[src/rtl/vga_tile_blit_seq.sv]
// Tile blitter: resolves a map/HUD draw request to a screen origin and streams
// every on-screen pixel coordinate of the tile in raster order over valid/ready.
module vga_tile_blit_seq #(
    parameter int unsigned MAP_COLS    = 15,
    parameter int unsigned MAP_ROWS    = 15,
    parameter int unsigned TILE_PX     = 30,
    parameter int unsigned ORG_X       = 95,
    parameter int unsigned ORG_Y       = 15,
    parameter int unsigned PORT_PX     = 90,
    parameter int unsigned HEART_PX    = 20,
    parameter int unsigned HEART_PITCH = 24,
    parameter int unsigned SPR_W       = 4
) (
    input  logic             clk,
    input  logic             reset,
    input  logic             req_valid,
    output logic             req_ready,
    input  logic [4:0]       req_col,
    input  logic [4:0]       req_row,
    input  logic [SPR_W-1:0] req_sprite,
    output logic             pix_valid,
    input  logic             pix_ready,
    output logic [9:0]       pix_x,
    output logic [9:0]       pix_y,
    output logic [6:0]       pix_u,
    output logic [6:0]       pix_v,
    output logic [SPR_W-1:0] pix_sprite,
    output logic             pix_last,
    output logic             busy,
    output logic             err
);

    localparam int unsigned XW    = 10;
    localparam int unsigned UW    = 7;
    localparam int unsigned CW    = 5;
    localparam int unsigned AW    = 12;
    localparam int unsigned SCR_W = 640;
    localparam int unsigned SCR_H = 480;

    typedef enum logic [1:0] {
        IDLE  = 2'd0,
        SETUP = 2'd1,
        EMIT  = 2'd2
    } state_t;

    state_t            state_q, state_d;
    logic [CW-1:0]     col_q, col_d;
    logic [CW-1:0]     row_q, row_d;
    logic [SPR_W-1:0]  spr_q, spr_d;
    logic [AW-1:0]     ox_q, ox_d;
    logic [AW-1:0]     oy_q, oy_d;
    logic [UW-1:0]     s_q, s_d;
    logic [UW-1:0]     ulast_q, ulast_d;
    logic [UW-1:0]     vlast_q, vlast_d;
    logic [UW-1:0]     u_q, u_d;
    logic [UW-1:0]     v_q, v_d;
    logic              req_ready_q, req_ready_d;
    logic              pix_valid_q, pix_valid_d;
    logic [XW-1:0]     pix_x_q, pix_x_d;
    logic [XW-1:0]     pix_y_q, pix_y_d;
    logic [UW-1:0]     pix_u_q, pix_u_d;
    logic [UW-1:0]     pix_v_q, pix_v_d;
    logic [SPR_W-1:0]  pix_sprite_q, pix_sprite_d;
    logic              pix_last_q, pix_last_d;
    logic              busy_q, busy_d;
    logic              err_q, err_d;

    // Setup-stage decode
    logic              is_map, is_hud;
    logic [1:0]        hud_p;
    logic [AW-1:0]     base_x, base_y;
    logic [AW-1:0]     set_ox, set_oy;
    logic [UW-1:0]     set_s, set_ulast, set_vlast;
    logic [AW-1:0]     rem_x, rem_y;

    // Emit-stage shared terms
    logic [AW-1:0]     cur_x, cur_y;
    logic              clipped, slot_free, last_acc, at_end, load;
    logic [UW-1:0]     s_m1;

    always_comb begin
        is_map = (AW'(col_q) < AW'(MAP_COLS)) && (AW'(row_q) < AW'(MAP_ROWS));
        is_hud = (AW'(col_q) >= AW'(MAP_COLS)) && (AW'(col_q) < AW'(MAP_COLS + 4))
                 && (row_q < CW'(4));
        hud_p  = 2'(col_q - CW'(MAP_COLS));
        case (hud_p)
            2'd0:    begin base_x = AW'(4);   base_y = AW'(121); end
            2'd1:    begin base_x = AW'(548); base_y = AW'(254); end
            2'd2:    begin base_x = AW'(4);   base_y = AW'(254); end
            default: begin base_x = AW'(548); base_y = AW'(121); end
        endcase
        if (is_map) begin
            set_ox = AW'(ORG_X) + AW'(TILE_PX) * AW'(col_q);
            set_oy = AW'(ORG_Y) + AW'(TILE_PX) * AW'(row_q);
            set_s  = UW'(TILE_PX);
        end else if (row_q == CW'(0)) begin
            set_ox = base_x;
            set_oy = base_y;
            set_s  = UW'(PORT_PX);
        end else begin
            set_ox = base_x + AW'(10) + AW'(HEART_PITCH) * (AW'(row_q) - AW'(1));
            set_oy = base_y + AW'(95);
            set_s  = UW'(HEART_PX);
        end
        // Last on-screen u/v; the raster walk still visits clipped pixels
        rem_x = AW'(SCR_W) - set_ox;
        rem_y = AW'(SCR_H) - set_oy;
        if (set_ox >= AW'(SCR_W))     set_ulast = '0;
        else if (rem_x < AW'(set_s))  set_ulast = UW'(rem_x - AW'(1));
        else                          set_ulast = set_s - UW'(1);
        if (set_oy >= AW'(SCR_H))     set_vlast = '0;
        else if (rem_y < AW'(set_s))  set_vlast = UW'(rem_y - AW'(1));
        else                          set_vlast = set_s - UW'(1);
    end

    always_comb begin
        s_m1      = s_q - UW'(1);
        cur_x     = ox_q + AW'(u_q);
        cur_y     = oy_q + AW'(v_q);
        clipped   = (cur_x >= AW'(SCR_W)) || (cur_y >= AW'(SCR_H));
        slot_free = !pix_valid_q || pix_ready;
        last_acc  = pix_valid_q && pix_ready && pix_last_q;
        at_end    = (u_q == s_m1) && (v_q == s_m1);
        load      = (state_q == EMIT) && slot_free && !last_acc;
    end

    // State and datapath registers
    always_ff @(posedge clk) begin
        if (reset) begin
            state_q      <= IDLE;
            col_q        <= '0;
            row_q        <= '0;
            spr_q        <= '0;
            ox_q         <= '0;
            oy_q         <= '0;
            s_q          <= '0;
            ulast_q      <= '0;
            vlast_q      <= '0;
            u_q          <= '0;
            v_q          <= '0;
            req_ready_q  <= 1'b1;
            pix_valid_q  <= 1'b0;
            pix_x_q      <= '0;
            pix_y_q      <= '0;
            pix_u_q      <= '0;
            pix_v_q      <= '0;
            pix_sprite_q <= '0;
            pix_last_q   <= 1'b0;
            busy_q       <= 1'b0;
            err_q        <= 1'b0;
        end else begin
            state_q      <= state_d;
            col_q        <= col_d;
            row_q        <= row_d;
            spr_q        <= spr_d;
            ox_q         <= ox_d;
            oy_q         <= oy_d;
            s_q          <= s_d;
            ulast_q      <= ulast_d;
            vlast_q      <= vlast_d;
            u_q          <= u_d;
            v_q          <= v_d;
            req_ready_q  <= req_ready_d;
            pix_valid_q  <= pix_valid_d;
            pix_x_q      <= pix_x_d;
            pix_y_q      <= pix_y_d;
            pix_u_q      <= pix_u_d;
            pix_v_q      <= pix_v_d;
            pix_sprite_q <= pix_sprite_d;
            pix_last_q   <= pix_last_d;
            busy_q       <= busy_d;
            err_q        <= err_d;
        end
    end

    // Next-state logic
    always_comb begin
        state_d = state_q;
        case (state_q)
            IDLE: begin
                if (req_valid && req_ready_q) state_d = SETUP;
            end
            SETUP: begin
                state_d = (is_map || is_hud) ? EMIT : IDLE;
            end
            EMIT: begin
                if (last_acc)                       state_d = IDLE;
                else if (load && at_end && clipped) state_d = IDLE;
            end
            default: state_d = IDLE;
        endcase
    end

    // Output and datapath logic
    always_comb begin
        col_d        = col_q;
        row_d        = row_q;
        spr_d        = spr_q;
        ox_d         = ox_q;
        oy_d         = oy_q;
        s_d          = s_q;
        ulast_d      = ulast_q;
        vlast_d      = vlast_q;
        u_d          = u_q;
        v_d          = v_q;
        pix_valid_d  = pix_valid_q;
        pix_x_d      = pix_x_q;
        pix_y_d      = pix_y_q;
        pix_u_d      = pix_u_q;
        pix_v_d      = pix_v_q;
        pix_sprite_d = pix_sprite_q;
        pix_last_d   = pix_last_q;
        err_d        = 1'b0;
        req_ready_d  = (state_d == IDLE);
        busy_d       = (state_d != IDLE);
        case (state_q)
            IDLE: begin
                if (req_valid && req_ready_q) begin
                    col_d = req_col;
                    row_d = req_row;
                    spr_d = req_sprite;
                end
            end
            SETUP: begin
                ox_d    = set_ox;
                oy_d    = set_oy;
                s_d     = set_s;
                ulast_d = set_ulast;
                vlast_d = set_vlast;
                u_d     = '0;
                v_d     = '0;
                err_d   = !(is_map || is_hud);
            end
            EMIT: begin
                if (last_acc) begin
                    pix_valid_d = 1'b0;
                    pix_last_d  = 1'b0;
                end else if (load) begin
                    pix_valid_d = !clipped;
                    pix_last_d  = !clipped && (u_q == ulast_q) && (v_q == vlast_q);
                    if (!clipped) begin
                        pix_x_d      = XW'(cur_x);
                        pix_y_d      = XW'(cur_y);
                        pix_u_d      = u_q;
                        pix_v_d      = v_q;
                        pix_sprite_d = spr_q;
                    end
                    if (u_q == s_m1) begin
                        u_d = '0;
                        v_d = v_q + UW'(1);
                    end else begin
                        u_d = u_q + UW'(1);
                    end
                end
            end
            default: ;
        endcase
    end

    assign req_ready  = req_ready_q;
    assign pix_valid  = pix_valid_q;
    assign pix_x      = pix_x_q;
    assign pix_y      = pix_y_q;
    assign pix_u      = pix_u_q;
    assign pix_v      = pix_v_q;
    assign pix_sprite = pix_sprite_q;
    assign pix_last   = pix_last_q;
    assign busy       = busy_q;
    assign err        = err_q;

endmodule

[config.mk]
export PLATFORM = ihp-sg13g2
export DESIGN_NAME = vga_tile_blit_seq
export DESIGN_NICKNAME = d
export VERILOG_FILES = /design/src/rtl/vga_tile_blit_seq.sv
export SDC_FILE = /design/constraint.sdc
export NUM_CORES = 1
export LEC_CHECK = 0
export ABC_AREA = 1
export ABC_CLOCK_PERIOD_IN_PS = 3300
export BUFFER_PORTS_ARGS = -buffer_cell sg13g2_buf_4
export CORE_MARGIN = 22
export CORE_UTILIZATION = 59
export CTS_CLUSTER_SIZE = 6
export DETAILED_ROUTE_END_ITERATION = 8
export GPL_ROUTABILITY_DRIVEN = 0
export PLACE_DENSITY = 0.8
export SKIP_CTS_REPAIR_TIMING = 1
export SKIP_LAST_GASP = 1
export SLEW_MARGIN = 40
export SYNTH_ARGS = -nofsm -noshare
export SYNTH_HDL_FRONTEND = slang
export SYNTH_SLANG_ARGS = --single-unit
[constraint.sdc]
create_clock -name clk -period 3.3 [get_ports clk]
set_input_delay 0.165 -clock clk [delete_from_list [all_inputs] [get_ports clk]]
set_output_delay 0.165 -clock clk [all_outputs]
set_load 0.03 [all_outputs]
Word level (Yosys, flattened, before mapping)

Cells that the tools add are included.

Register bits after elaboration: 118
Bits of input ports: 18
Output and inout bits: 43

Bitwise gates (word level): 3
Equality and inequality tests: 11
Multiplexer cells: 29
Order comparisons: 11
Multipliers: 3
$add $sub $neg: 17
Reductions and logical operators: 35

Operator list:

| kind                                                                         | count |
|---|---|
| 7-bit two-way mux                                                            | 12 |
| 12-bit two-way mux                                                           | 4 |
| 7-bit equality test                                                          | 4 |
| 7-bit one-hot mux with 2 select lines                                        | 2 |
| 7-bit by 1-bit subtractor with 7-bit output, second input constant           | 4 |
| 12-bit by 7-bit adder with 12-bit output                                     | 2 |
| 12-bit by 10-bit >= comparator with 1-bit output, second input constant      | 2 |
| 12-bit by 9-bit >= comparator with 1-bit output, second input constant       | 2 |
| 12-bit by 7-bit less-than comparator with 1-bit output                       | 2 |
| 4-bit by 5-bit multiplier with 9-bit output, first input constant            | 2 |
| 7-bit by 1-bit adder with 7-bit output, second input constant                | 2 |
| 1-bit logical AND                                                            | 13 |
| 12-bit adder                                                                 | 1 |
| 12-bit by 4-bit adder with 12-bit output, second input constant              | 1 |
| 12-bit by 7-bit adder with 12-bit output, second input constant              | 1 |
| 2-bit by 12-bit multiplier with 9-bit output, first input constant           | 1 |
| 10-bit by 12-bit subtractor with 12-bit output, first input constant         | 1 |
| 9-bit by 12-bit subtractor with 12-bit output, first input constant          | 1 |
| 4-bit by 10-bit adder with 11-bit output, first input constant               | 1 |
| 7-bit by 10-bit adder with 11-bit output, first input constant               | 1 |
| 5-bit by 4-bit less-than comparator with 1-bit output, second input constant | 2 |
| 10-bit two-way mux                                                           | 1 |
| 2-bit two-way mux                                                            | 4 |
| 8-bit two-way mux                                                            | 1 |
| other kinds (21)                                                             | 42 |

Longest topological paths before layout

Gate-level depths: netlist of the first run.

Depth in word-level cells: 12
Mapped depth: 24
Depth with buffers taken out: 23

Least setup slack after synthesis of the first run

No wires, ideal clock.

Path type: register -> register
Start point: register u_q[1]
End point: register pix_last_q, in the netlist pix_last
Arrival time: 1.750 ns
Setup time: 0.126 ns
Period minus slack after synthesis: 1.876 ns
Slack: 1.424 ns
Buffers on the path: 2
Stages on the path, launching flop included: 19
Required time: 3.174 ns
Cell sequence: dfrbpq_1 -> xor2_1 -> nand2b_1 -> o21ai_1 -> o21ai_1 -> o21ai_1 -> o21ai_1 -> a21oi_2 -> a21oi_1 -> nor2_2 -> nand2_1 -> xnor2_1 -> nand2_1 -> nand2_1 -> nor2b_2 -> buf_8 -> buf_8 -> nand2_1 -> a21oi_1

Longest elaborated chain between the ends: 8
Elaborated cells on any way between the ends: 9
Those cells by class: add/sub (1); order compare (1); eq/ne (1); mux (2); reduce/logical (4)

Ends and longest elaborated chain:

| what                                             | RTL line | text |
|---|---|---|
| start: declaration                               | 55       | `logic [UW-1:0] u_q, u_d;` |
| start signal: assignment                         | 161      | `u_q <= u_d;` |
| 12-bit by 7-bit adder with 12-bit output         | 118      | `cur_x = ox_q + AW'(u_q);` |
| 12-bit by 10-bit >= comparator with 1-bit output | 120      | `clipped = (cur_x >= AW'(SCR_W)) \|\| (cur_y >= AW'(SCR_H));` |
| 1-bit logical OR                                 | 120      |  |
| 1-bit logical NOT                                | -        |  |
| 1-bit logical AND (*) (2 in a row)               | 240      | `pix_last_d = !clipped && (u_q == ulast_q) && (v_q == vlast_q);` |
| 1-bit two-way mux (*)                            | 238      | `end else if (load) begin` |
| 1-bit two-way mux (*)                            | 235      | `if (last_acc) begin` |
| end signal: assignment                           | 170      | `pix_last_q <= pix_last_d;` |
| end: declaration                                 | 64       | `logic pix_last_q, pix_last_d;` |

Every way passes the cells marked *; elsewhere a longest branch is shown, timed or not. The select of a mux whose other input is x is not followed.
A chain may end at the register's enable or synchronous reset.

Worst setup path in the final report of the first run

Start point: register v_q[1]
End point: register pix_u_q[6], in the netlist pix_u[6]

Longest elaborated chain between the ends: 5

Ends and longest elaborated chain:

| what                                            | RTL line | text |
|---|---|---|
| start: declaration                              | 56       | `logic [UW-1:0] v_q, v_d;` |
| start signal: assignment                        | 162      | `v_q <= v_d;` |
| 12-bit by 7-bit adder with 12-bit output        | 119      | `cur_y = oy_q + AW'(v_q);` |
| 12-bit by 9-bit >= comparator with 1-bit output | 120      |  |
| 1-bit logical OR                                | 120      |  |
| 1-bit inverter (no line)                        | -        |  |
| 4-bit AND reduction (no line)                   | -        |  |
| end signal: assignment                          | 167      | `pix_u_q <= pix_u_d;` |
| end: declaration                                | 61       | `logic [UW-1:0] pix_u_q, pix_u_d;` |

Every way passes these cells.

==> key figures, run 1 <==
Drt
  • Via/cell ratio: 5.50
  • Drt initial violations: 242
  • Via count: 5,694
  • WL Metal3: 9120 um
  • Routed Metal4 length: 837 um
  • Post-Route WL: 21,500 um
  • ANT nets after route: 0
  • Drt drc: 0
  • First-pass DRT Iterations: 5
  • Routed WL per cell: 20.8 um
  • Metal2 WL: 11,600 um

Yosys
  • Post-synth top cells: nor2_1 (137), nand2_1 (112), dfrbpq_1 (102), inv_1 (82), a21oi_1 (70)
  • Synth Instances: 856
  • Ys flop type: dfrbpq_1
  • Ys Warns: 1
  • Leading area contributor after synthesis: dfrbpq_1
  • Average cell area after synthesis: 13.6 um^2
  • Synth Register Bits: 102
  • Synth top area share: 0.430
  • Synth top area cells: dfrbpq_1 (43%), nor2_1 (8.6%), nand2_1 (7.0%)
  • Top-count cell post-synth: nor2_1
  • Distinct cell type count after synthesis: 33
  • Post-synthesis sequential area ratio: 0.430
  • Mapped Area: 11,600 um^2

Finish
  • Layout area overhead: 18.6%
  • Fillers: 944
  • Antenna Cells: 0
  • Layout cell share with drive strength beyond 1: 0.0956
  • Final Net Count: 1,046
  • Non-Filler Cell Area, Final: 13,800 um^2

Status
  • Failing checks: fanout limit
  • Status: finished, violations left

Die
  • Die H: 184 um
  • Die W: 184 um
  • Die Footprint: 34,000 um^2
  • Initial core utilization: 0.610
  • Row count: 36
  • Ports: 61
  • Core ar.: 19,100 um^2
  • N_taps: 0

Placement
  • Placed instance area: 13,000 um^2
  • Post-detail-place hpwl: 17,100 um
  • # port buffers: 60

Timing
  • Least-Margin Pin Slew: 0.351 ns
  • Fmax achieved: 385 MHz
  • Max-fanout violation count: 1
  • Final Skew: 0.0153 ns
  • Final hold vios: 0
  • RSZ-0062 raised after global routing: no
  • Final Max Slew Viols: 0
  • Post-layout min period: 2.60 ns
  • TNS Setup: 0 ns
  • Final Setup Violations: 0
  • Max_slew headroom: 0.860
  • Fin Hold WS: 0.0300 ns
  • Fin crit share: 0.787

Critical path
  • Worst-path fanout max: 8
  • Worst path required time: 3.46 ns
  • Critical Path AT: 2.75 ns
  • Startpoint type of the worst setup path: register
  • Worst setup EP type: register
  • Worst Setup Path Type: register to register

Clocking
  • H-Tree Depth: 4
  • Deepest clock path buffer count: 2
  • Worst-Skew Late Latency: 0.30 ns
  • TritonCTS clock tree: done
  • CTS buffer count: 17
  • Clock slew seen by the registers of the worst setup and hold paths: 0.03 ns
  • Clk sink count: 102
  • CTS root buf: buf_8

Min path
  • Worst min-delay path class: primary input to register

Global routing
  • First-pass GRT wire length: 34,000 um
  • Tot GR Track Use: 0.0862
  • Global route overflow: 0
  • Vias in the first global route: 5,667
  • Largest net degree at the start of global routing: 17
  • Antenna violations before repair: 0

Pwr
  • Peak supply drop: 3.64 mV
  • Pwr Density: 286 nW/um^2
  • Static Leak: 403 nW

Run
  • Max-cap violation count: 0
==> path summary, 6_finish.rpt <==
check,start,to,slack (ns),depth (start not counted)
hold reg to reg,pix_y[9],pix_y[9],0.29,1
setup / recovery,v_q[1],pix_u[6],0.70,19
setup reg to reg,v_q[1],pix_u[6],0.70,19
hold / removal,req_sprite[1],spr_q[1],0.03,3
==> registers in the layout, summed over array words and instances (netlist names), 2 cells and up <==
| signal | flops |
|---|---|
| pix_y | 10 |
| ox_q | 11 |
| spr_q | 4 |
| state_q | 2 |
| v_q | 7 |
| pix_x | 10 |
| pix_u | 7 |
| oy_q | 9 |
| row_q | 5 |
| s_q | 2 |
| pix_sprite | 4 |
| vlast_q | 3 |
| pix_v | 7 |
| u_q | 7 |
| ulast_q | 4 |
| col_q | 5 |
==> power by group <==
| group | switching (mW) | internal, mW | total, mW |
|---|---|---|---|
| Combinational | 0.573 | 0.361 | 0.934 |
| Sequential | 0.0672 | 1.84 | 1.91 |
| Clock | 0.374 | 0.735 | 1.11 |
| Total | 1.01 | 2.93 | 3.95 |
==> layer usage <==
layer	part of all wire	global-route usage
Metal4	0.039	0.00307
Metal3	0.42	0.131
Metal2	0.54	0.222
Metal5	0	0
==> critical path, cell delays in order, from the launching register on <==
cell	delay [ns]
dfrbpq_1	0.29
xor2_1	0.19
inv_1	0.05
o21ai_1	0.13
o21ai_1	0.13
o21ai_1	0.19
nand2_1	0.11
nand2_2	0.06
nand2_1	0.05
nand3_1	0.05
nand3_1	0.11
xor2_1	0.14
nor3_1	0.07
nor2_1	0.09
nand2_1	0.09
nor2b_2	0.13
buf_1	0.19
buf_1	0.20
nor2_1	0.06
nor3_1	0.10
==> layout by cell type (no fill, tap or decap) <==
cell and instances:
nand2_1 112, o21ai_1 66, inv_2 2, a21oi_2 2, nor2b_2 2, and3_1 3
nor2_1 137, nand2b_2 1, xnor2_1 41, nand2_2 10, nor3_1 58, inv_1 92
nor2_2 4, nand3_1 36, buf_16 16, inv_4 1, buf_8 1, a221oi_1 5
tiehi 102, dfrbpq_1 102, nand2b_1 19, a21o_1 2, or2_1 1, nand3b_1 3
nor2b_1 16, nor4_1 3, nand4_1 6, and2_1 5, buf_4 60, a21oi_1 70
a22oi_1 4, buf_1 38, xor2_1 16
==> layout make-up <==
cell class | instances | area, um^2 | area share
Multi-Input combinational cell | 622 | 5630 | 0.408
Inverter | 85 | 472 | 0.0342
Tie cell | 102 | 740 | 0.0537
Timing Repair Buffer | 98 | 1150 | 0.0832
Clock buffer | 17 | 749 | 0.0543
Clock inverter | 10 | 54.4 | 0.00395
Sequential cell | 102 | 5000 | 0.362
==> cells by family after synthesis <==
group / after synthesis / synth area share
AO/OA/AOI/OAI: 149 / 0.121
AND/OR/NAND/NOR: 416 / 0.292
buffers and inverters: 131 / 0.0854
XOR/XNOR: 57 / 0.0712
other: 1 / 0.000624
flip-flops: 102 / 0.430
==> stage by stage <==
stage / cells / utilization / worst slack, ns / power (mW)
after global placement: 1009 / 0.681 / 0.979 / 2.83
after CTS: 1036 / 0.723 / 0.725 / 3.97
after detailed placement: 1009 / 0.681 / 0.847 / 2.85
final: 1036 / 0.723 / 0.705 / 3.95
after floorplan: 957 / - / 1.42 / 2.63
after global routing: 1036 / 0.723 / 0.439 / 4.13
Power figures use the tool's default switching activity.
==> inputs of run 2 (changes only) <==
- ABC_CLOCK_PERIOD_IN_PS: 3300 -> 2350
- CORE_UTILIZATION: 59 -> 54
- PLACE_DENSITY: 0.8 -> 0.77
- clock period: 3.3 -> 2.35 ns (I/O delays scaled with it)
==> run 2 against run 1 <==
Effect of this change:
- the run still ends with fanout limit unresolved
- clock power up 41%
- register-to-register slack worse by 0.52 ns
- combinational power up 46%
- global-route usage down 0.27 points
- clock-buffer cell count unchanged
- critical endpoint is now pix_sprite[0]
==> key figures, run 2 (synthesis results as in run 1) <==
Critical path
  • Worst path required time: 2.51 ns (-0.95 ns)
  • Critical path depth: 20 (+1)
  • Crit-path slowest cell: dfrbpq_1
  • Reg-to-Reg Start: oy_q[1]
  • Slowest stage delay, CP: 0.22 ns (-0.07 ns)
  • Critical Path Source: oy_q[1]
  • Worst-path fanout max: 8 (unchanged)
  • Crit path buf inv count: 4 (+1)
  • Critical Path AT: 2.32 ns (-0.43 ns)
  • Startpoint type of the worst setup path: register
  • Cells along the critical path: xor2_1 > inv_1 > o21ai_1 > o21ai_1 > o21ai_1 > nand2_1 > nand2_2 > nand2_1 > nand3_1 > nand3_1 > xor2_1 > nor3_1 > nor2_1 > nand2_1 > nor2b_2 > buf_1 > buf_1 > buf_8 > nor2_1 > nor3_1
  • Worst setup EP type: register
  • Delay-heaviest family, CP: simple AND/OR/NAND/NOR gates
  • Worst Setup Path Type: register to register
  • Cells on worst reg2reg path: 20 (+1)

Pwr
  • Total power: 5.59 mW (+42%)
  • Static Leak: 504 nW (+25%)
  • Pwr Density: 395 nW/um^2 (+38%)
  • Peak supply drop: 5.45 mV (+50%)

Run
  • Max-cap violation count: 0 (unchanged)

Die
  • Ports: 61 (unchanged)
  • N_taps: 0 (unchanged)
  • Core ar.: 21,000 um^2 (+10%)
  • Initial core utilization: 0.553 (-0.0567)
  • Die W: 191 um (+3.4%)
  • Row count: 38 (+5.6%)
  • Die Footprint: 36,400 um^2 (+7.0%)
  • Die H: 191 um (+3.4%)

Finish
  • Antenna Cells: 0 (unchanged)
  • Layout area overhead: 21.7%
  • Max reg flops: 11 (unchanged)
  • Commonest non-fill, non-tap cells in the layout: nor2_1 (137), nand2_1 (112), tiehi (102)
  • Most common cell after layout, fill and taps aside: nor2_1
  • Fillers: 1,100 (+17%)
  • Final Net Count: 1,077 (+3.0%)
  • Most flop-heavy register: ox_q
  • Layout cell share with drive strength beyond 1: 0.104 (+0.00847)
  • Non-Filler Cell Area, Final: 14,100 um^2 (+2.6%)

Placement
  • Placed instance area: 13,200 um^2 (+1.4%)
  • Post-detail-place hpwl: 17,800 um (+4.0%)
  • # port buffers: 60 (unchanged)

Clocking
  • Worst-Skew Late Latency: 0.31 ns (about the same)
  • Clock slew seen by the registers of the worst setup and hold paths: 0.03 ns (about the same)
  • Deepest clock path buffer count: 2 (unchanged)
  • H-Tree Depth: 4 (unchanged)
  • Clk sink count: 102 (unchanged)
  • CTS root buf: buf_8
  • CTS buffer count: 17 (unchanged)
  • TritonCTS clock tree: done

Drt
  • Drt initial violations: 327 (+35%)
  • Via count: 5,830 (+2.4%)
  • Drt drc: 0 (unchanged)
  • Via/cell ratio: 5.46 (-0.59%)
  • First-pass DRT Iterations: 4 (-1)
  • Post-Route WL: 22,300 um (+3.4%)
  • Routed WL per cell: 20.9 um (+0.41%)
  • ANT nets after route: 0 (unchanged)

Timing
  • Fin crit share: 0.921 (+0.134)
  • Final hold vios: 0 (unchanged)
  • Max_slew headroom: 0.859 (about the same)
  • Fmax achieved: 462 MHz (+20%)
  • Max-fanout violation count: 1 (unchanged)
  • Post-layout min period: 2.16 ns (-0.432 ns)
  • Final Skew: 0.0185 ns (+0.00316 ns)
  • Final Setup Violations: 0 (unchanged)
  • Least-Margin Pin Slew: 0.353 ns (+0.00213 ns)
  • Final Max Slew Viols: 0 (unchanged)

Global routing
  • Global route overflow: 0 (unchanged)
  • Largest net degree at the start of global routing: 17 (unchanged)
  • Antenna violations before repair: 0 (unchanged)
  • First-pass GRT wire length: 35,400 um (+4.0%)
  • Tot GR Track Use: 0.0835 (-0.00267)
  • Vias in the first global route: 5,794 (+2.2%)

Min path
  • Worst hold stages: 3 (unchanged)
  • Hold Crit Start: req_col[2]
  • Worst min-delay path class: primary input to register

Status
  • Status: finished, violations left
  • Failing checks: fanout limit
-- run 2: cell types whose count changed in the layout (fill, tap and decap cells not counted), sizes merged --
cell / before / now
dlygate4sd3: 0 / 5
buf: 115 / 141
-- run 2: worst register-to-register path, stage delays in order, from the launching register on --
cell and delay, ns:
dfrbpq_1 0.22, xor2_1 0.14, inv_1 0.04, o21ai_1 0.12, o21ai_1 0.12, o21ai_1 0.14
nand2_1 0.08, nand2_2 0.06, nand2_1 0.06, nand3_1 0.06, nand3_1 0.11, xor2_1 0.14
nor3_1 0.07, nor2_1 0.09, nand2_1 0.09, nor2b_2 0.10, buf_1 0.10, buf_1 0.08
buf_8 0.08, nor2_1 0.04, nor3_1 0.09
-- run 2: area by class of cell --
type	count	area (um^2)	share of cell area
multi-input cells	622	5640	0.399
flip-flops and latches	102	5000	0.353
repair buffers	129	1490	0.105
clock buffers	17	749	0.0530
tie cells	102	740	0.0523
inverters	85	472	0.0333
clock inverters	10	54.4	0.00385
-- run 2: power by group --
| part | internal [mW] | switching [mW] | total, mW |
|---|---|---|---|
| Clock | 1.03 | 0.523 | 1.56 |
| Combinational | 0.538 | 0.819 | 1.36 |
| Sequential | 2.58 | 0.0985 | 2.68 |
| Total | 4.15 | 1.44 | 5.59 |
-- run 2: path summary, 6_finish.rpt --
| kind | to | slack, ns |
|---|---|---|
| min | col_q[2] | 0.03 |
| max reg2reg | pix_sprite[0] | 0.19 |
| min reg2reg | pix_y[9] | 0.29 |
| max | pix_sprite[0] | 0.19 |
-- run 2: metal layers --
layer / track usage / routed length, um / vias up
Metal1: - / - / 3157
Metal4: 0.000246 / 839 / 2
Metal5: 0 / 6 / -
Metal3: 0.127 / 9360 / 137
Metal2: 0.218 / 12100 / 2534
-- run 2: metrics by stage --
stage | utilization | std cells | TNS (ns) | setup slack (ns) | hold WS, ns
2_1_floorplan | - | 957 | 0 | 0.474 | 0.217
3_3_place_gp | 0.626 | 1023 | 0 | 0.157 | 0.279
3_5_place_dp | 0.626 | 1024 | -0.644 | -0.0894 | 0.279
4_1_cts | 0.664 | 1051 | -0.843 | -0.128 | -0.0349
5_1_grt | 0.673 | 1067 | -0.0168 | -0.00906 | 0.0182
6_report | 0.673 | 1067 | 0 | 0.186 | 0.0251
==> inputs of run 3 (changes only) <==
- CORE_ASPECT_RATIO: default -> 1.4
==> run 3 against run 2 <==
Effect of this change:
- the run still ends with fanout limit unresolved
- utilization is 0.074 points higher
- clock-buffer cell count stayed put
- sequential power hardly changed
- sequential cell count stayed put
- final cell count is 0.47% higher
- routed wire length is 1.0% higher
- register-to-register slack worse by 0.08 ns
- clock power hardly changed
- first-iteration DRC count is 18% lower
- non-clock buffer count is 5 higher
- largest cell class unchanged
- largest power group unchanged
==> key figures, run 3 (synthesis results as in run 1) <==
Finish
  • Most common cell after layout, fill and taps aside: nor2_1
  • Post-layout util: 0.674 (+0.000736)
  • Most flop-heavy register: ox_q
  • Commonest non-fill, non-tap cells in the layout: nor2_1 (136), nand2_1 (111), tiehi (102)
  • Max reg flops: 11 (unchanged)
  • Layout area overhead: 22.0%
  • Final Net Count: 1,082 (+0.46%)
  • Layout cell share with drive strength beyond 1: 0.106 (+0.00231)
  • Antenna Cells: 0 (unchanged)

Die
  • Core ar.: 21,100 um^2 (+0.17%)
  • Die Footprint: 36,600 um^2 (+0.50%)
  • Initial core utilization: 0.552 (-0.000952)
  • Row count: 45 (+18%)
  • N_taps: 0 (unchanged)
  • Die W: 168 um (-12%)
  • Die H: 218 um (+14%)
  • Ports: 61 (unchanged)

Drt
  • Routed WL per cell: 21.0 um (+0.57%)
  • Drt drc: 0 (unchanged)
  • Drt initial violations: 267 (-18%)
  • First-pass DRT Iterations: 4 (unchanged)
  • Post-Route WL: 22,500 um (+1.0%)
  • Via/cell ratio: 5.57 (+2.0%)
  • ANT nets after route: 0 (unchanged)
  • Via count: 5,974 (+2.5%)

Timing
  • Fin Hold WS: 0.0224 ns (-0.00278 ns)
  • Fin crit share: 0.956 (+0.0352)
  • Final Max Slew Viols: 0 (unchanged)
  • Max-fanout violation count: 1 (unchanged)
  • Post-layout min period: 2.25 ns (+0.0828 ns)
  • Final Setup Violations: 0 (unchanged)
  • Least-Margin Pin Slew: 0.272 ns (-0.0814 ns)
  • Final Skew: 0.0113 ns (-0.00717 ns)
  • Final hold vios: 0 (unchanged)
  • Max_slew headroom: 0.892 (+0.0325)
  • RSZ-0062 raised after global routing: yes
  • Fmax achieved: 445 MHz (-3.7%)

Clocking
  • CTS buffer count: 17 (unchanged)
  • Deepest clock path buffer count: 2 (unchanged)
  • H-Tree Depth: 4 (unchanged)
  • Worst-Skew Late Latency: 0.30 ns (about the same)
  • CTS root buf: buf_8
  • Clk sink count: 102 (unchanged)
  • Clock slew seen by the registers of the worst setup and hold paths: 0.03 ns (about the same)
  • TritonCTS clock tree: done

Placement
  • # port buffers: 60 (unchanged)
  • Post-detail-place hpwl: 17,900 um (+0.66%)

Min path
  • Worst min-delay path class: primary input to register
  • Hold Path End: col_q[2]
  • Worst hold stages: 3 (unchanged)
  • Hold Crit Start: req_col[2]

Global routing
  • Global route overflow: 0 (unchanged)
  • First-pass GRT wire length: 35,500 um (+0.41%)
  • Vias in the first global route: 5,582 (-3.7%)
  • Largest net degree at the start of global routing: 17 (unchanged)
  • Antenna violations before repair: 0 (unchanged)
  • Tot GR Track Use: 0.0837 (+0.000192)

Status
  • Failing checks: fanout limit
  • Status: finished, violations left

Critical path
  • Worst setup EP type: register
  • Startpoint type of the worst setup path: register
  • Worst-path fanout max: 8 (unchanged)
  • Cells on worst reg2reg path: 18 (-10%)
  • Reg-to-Reg End: pix_sprite[1]
  • Critical Path Source: ox_q[1]
  • Worst path required time: 2.51 ns (about the same)
  • Critical Path AT: 2.41 ns (+0.09 ns)
  • Worst reg-to-reg setup slack: 0.10 ns (-0.08 ns)
  • Reg-to-Reg Start: ox_q[1]
  • Worst Setup Path Type: register to register

Run
  • Max-cap violation count: 0 (unchanged)

Pwr
  • Static Leak: 501 nW (-0.59%)
  • Pwr Density: 393 nW/um^2 (-0.54%)
  • Total power: 5.58 mW (-0.26%)
  • Peak supply drop: 5.68 mV (+4.2%)
==> run 3: changes by cell type in the layout (fill, tap and decap cells not counted), sizes merged <==
cell / previous run / this run
dlygate4sd3: 5 / 8
buf: 141 / 143
==> run 3: layer usage <==
metal	vias up	track usage	wire length, um
Metal4	0	0	923
Metal1	3174	-	-
Metal5	-	0	0
Metal3	166	0.108	8150
Metal2	2634	0.242	13400
==> run 3: power breakdown <==
| group | total [mW] | internal, mW | switching [mW] |
|---|---|---|---|
| Clock | 1.55 | 1.03 | 0.520 |
| Sequential | 2.68 | 2.58 | 0.0929 |
| Combinational | 1.35 | 0.535 | 0.816 |
==> run 3: worst max-delay path, cell delays in order (launching register included) <==
cell and delay, ns:
dfrbpq_1 0.22, xor2_1 0.17, nand2b_1 0.08, o21ai_1 0.08, o21ai_1 0.12, o21ai_1 0.15
o21ai_1 0.13, a21oi_2 0.11, a21oi_2 0.09, nor2_2 0.09, nand2_1 0.07, xnor2_1 0.12
nand2_1 0.09, nand2_2 0.08, nor2b_2 0.15, buf_8 0.13, buf_4 0.11, nor2_1 0.04
nor3_1 0.10
==> run 3: per-stage QoR <==
stage / cell area (um^2) / setup slack, ns / instances / setup TNS (ns)
floorplan: 12400 / 0.474 / 957 / 0
global route: 14200 / -0.0708 / 1072 / -0.420
finish: 14200 / 0.103 / 1072 / 0
CTS: 13900 / 0.0300 / 1050 / 0
detailed placement: 13100 / 0.0488 / 1023 / 0
global placement: 13100 / 0.167 / 1023 / 0
==> run 3: cell type report <==
type / count / area (um^2)
fill: 1110 / 6880
multi-input combinational: 622 / 5650
sequential: 102 / 5000
timing repair buffer: 134 / 1520
clock buffer: 17 / 749
tie: 102 / 740
inverter: 85 / 474
clock inverter: 10 / 54.4
==> run 3: worst max path at each step <==
stage,endpoint,slack (ns),cells after the start
floorplan,pix_last,0.47,18
global placement,pix_sprite[1],0.17,18
detailed placement,pix_sprite[1],0.05,18
CTS,pix_sprite[1],0.03,18
global route,pix_y[5],-0.07,18
finish,pix_sprite[1],0.10,18
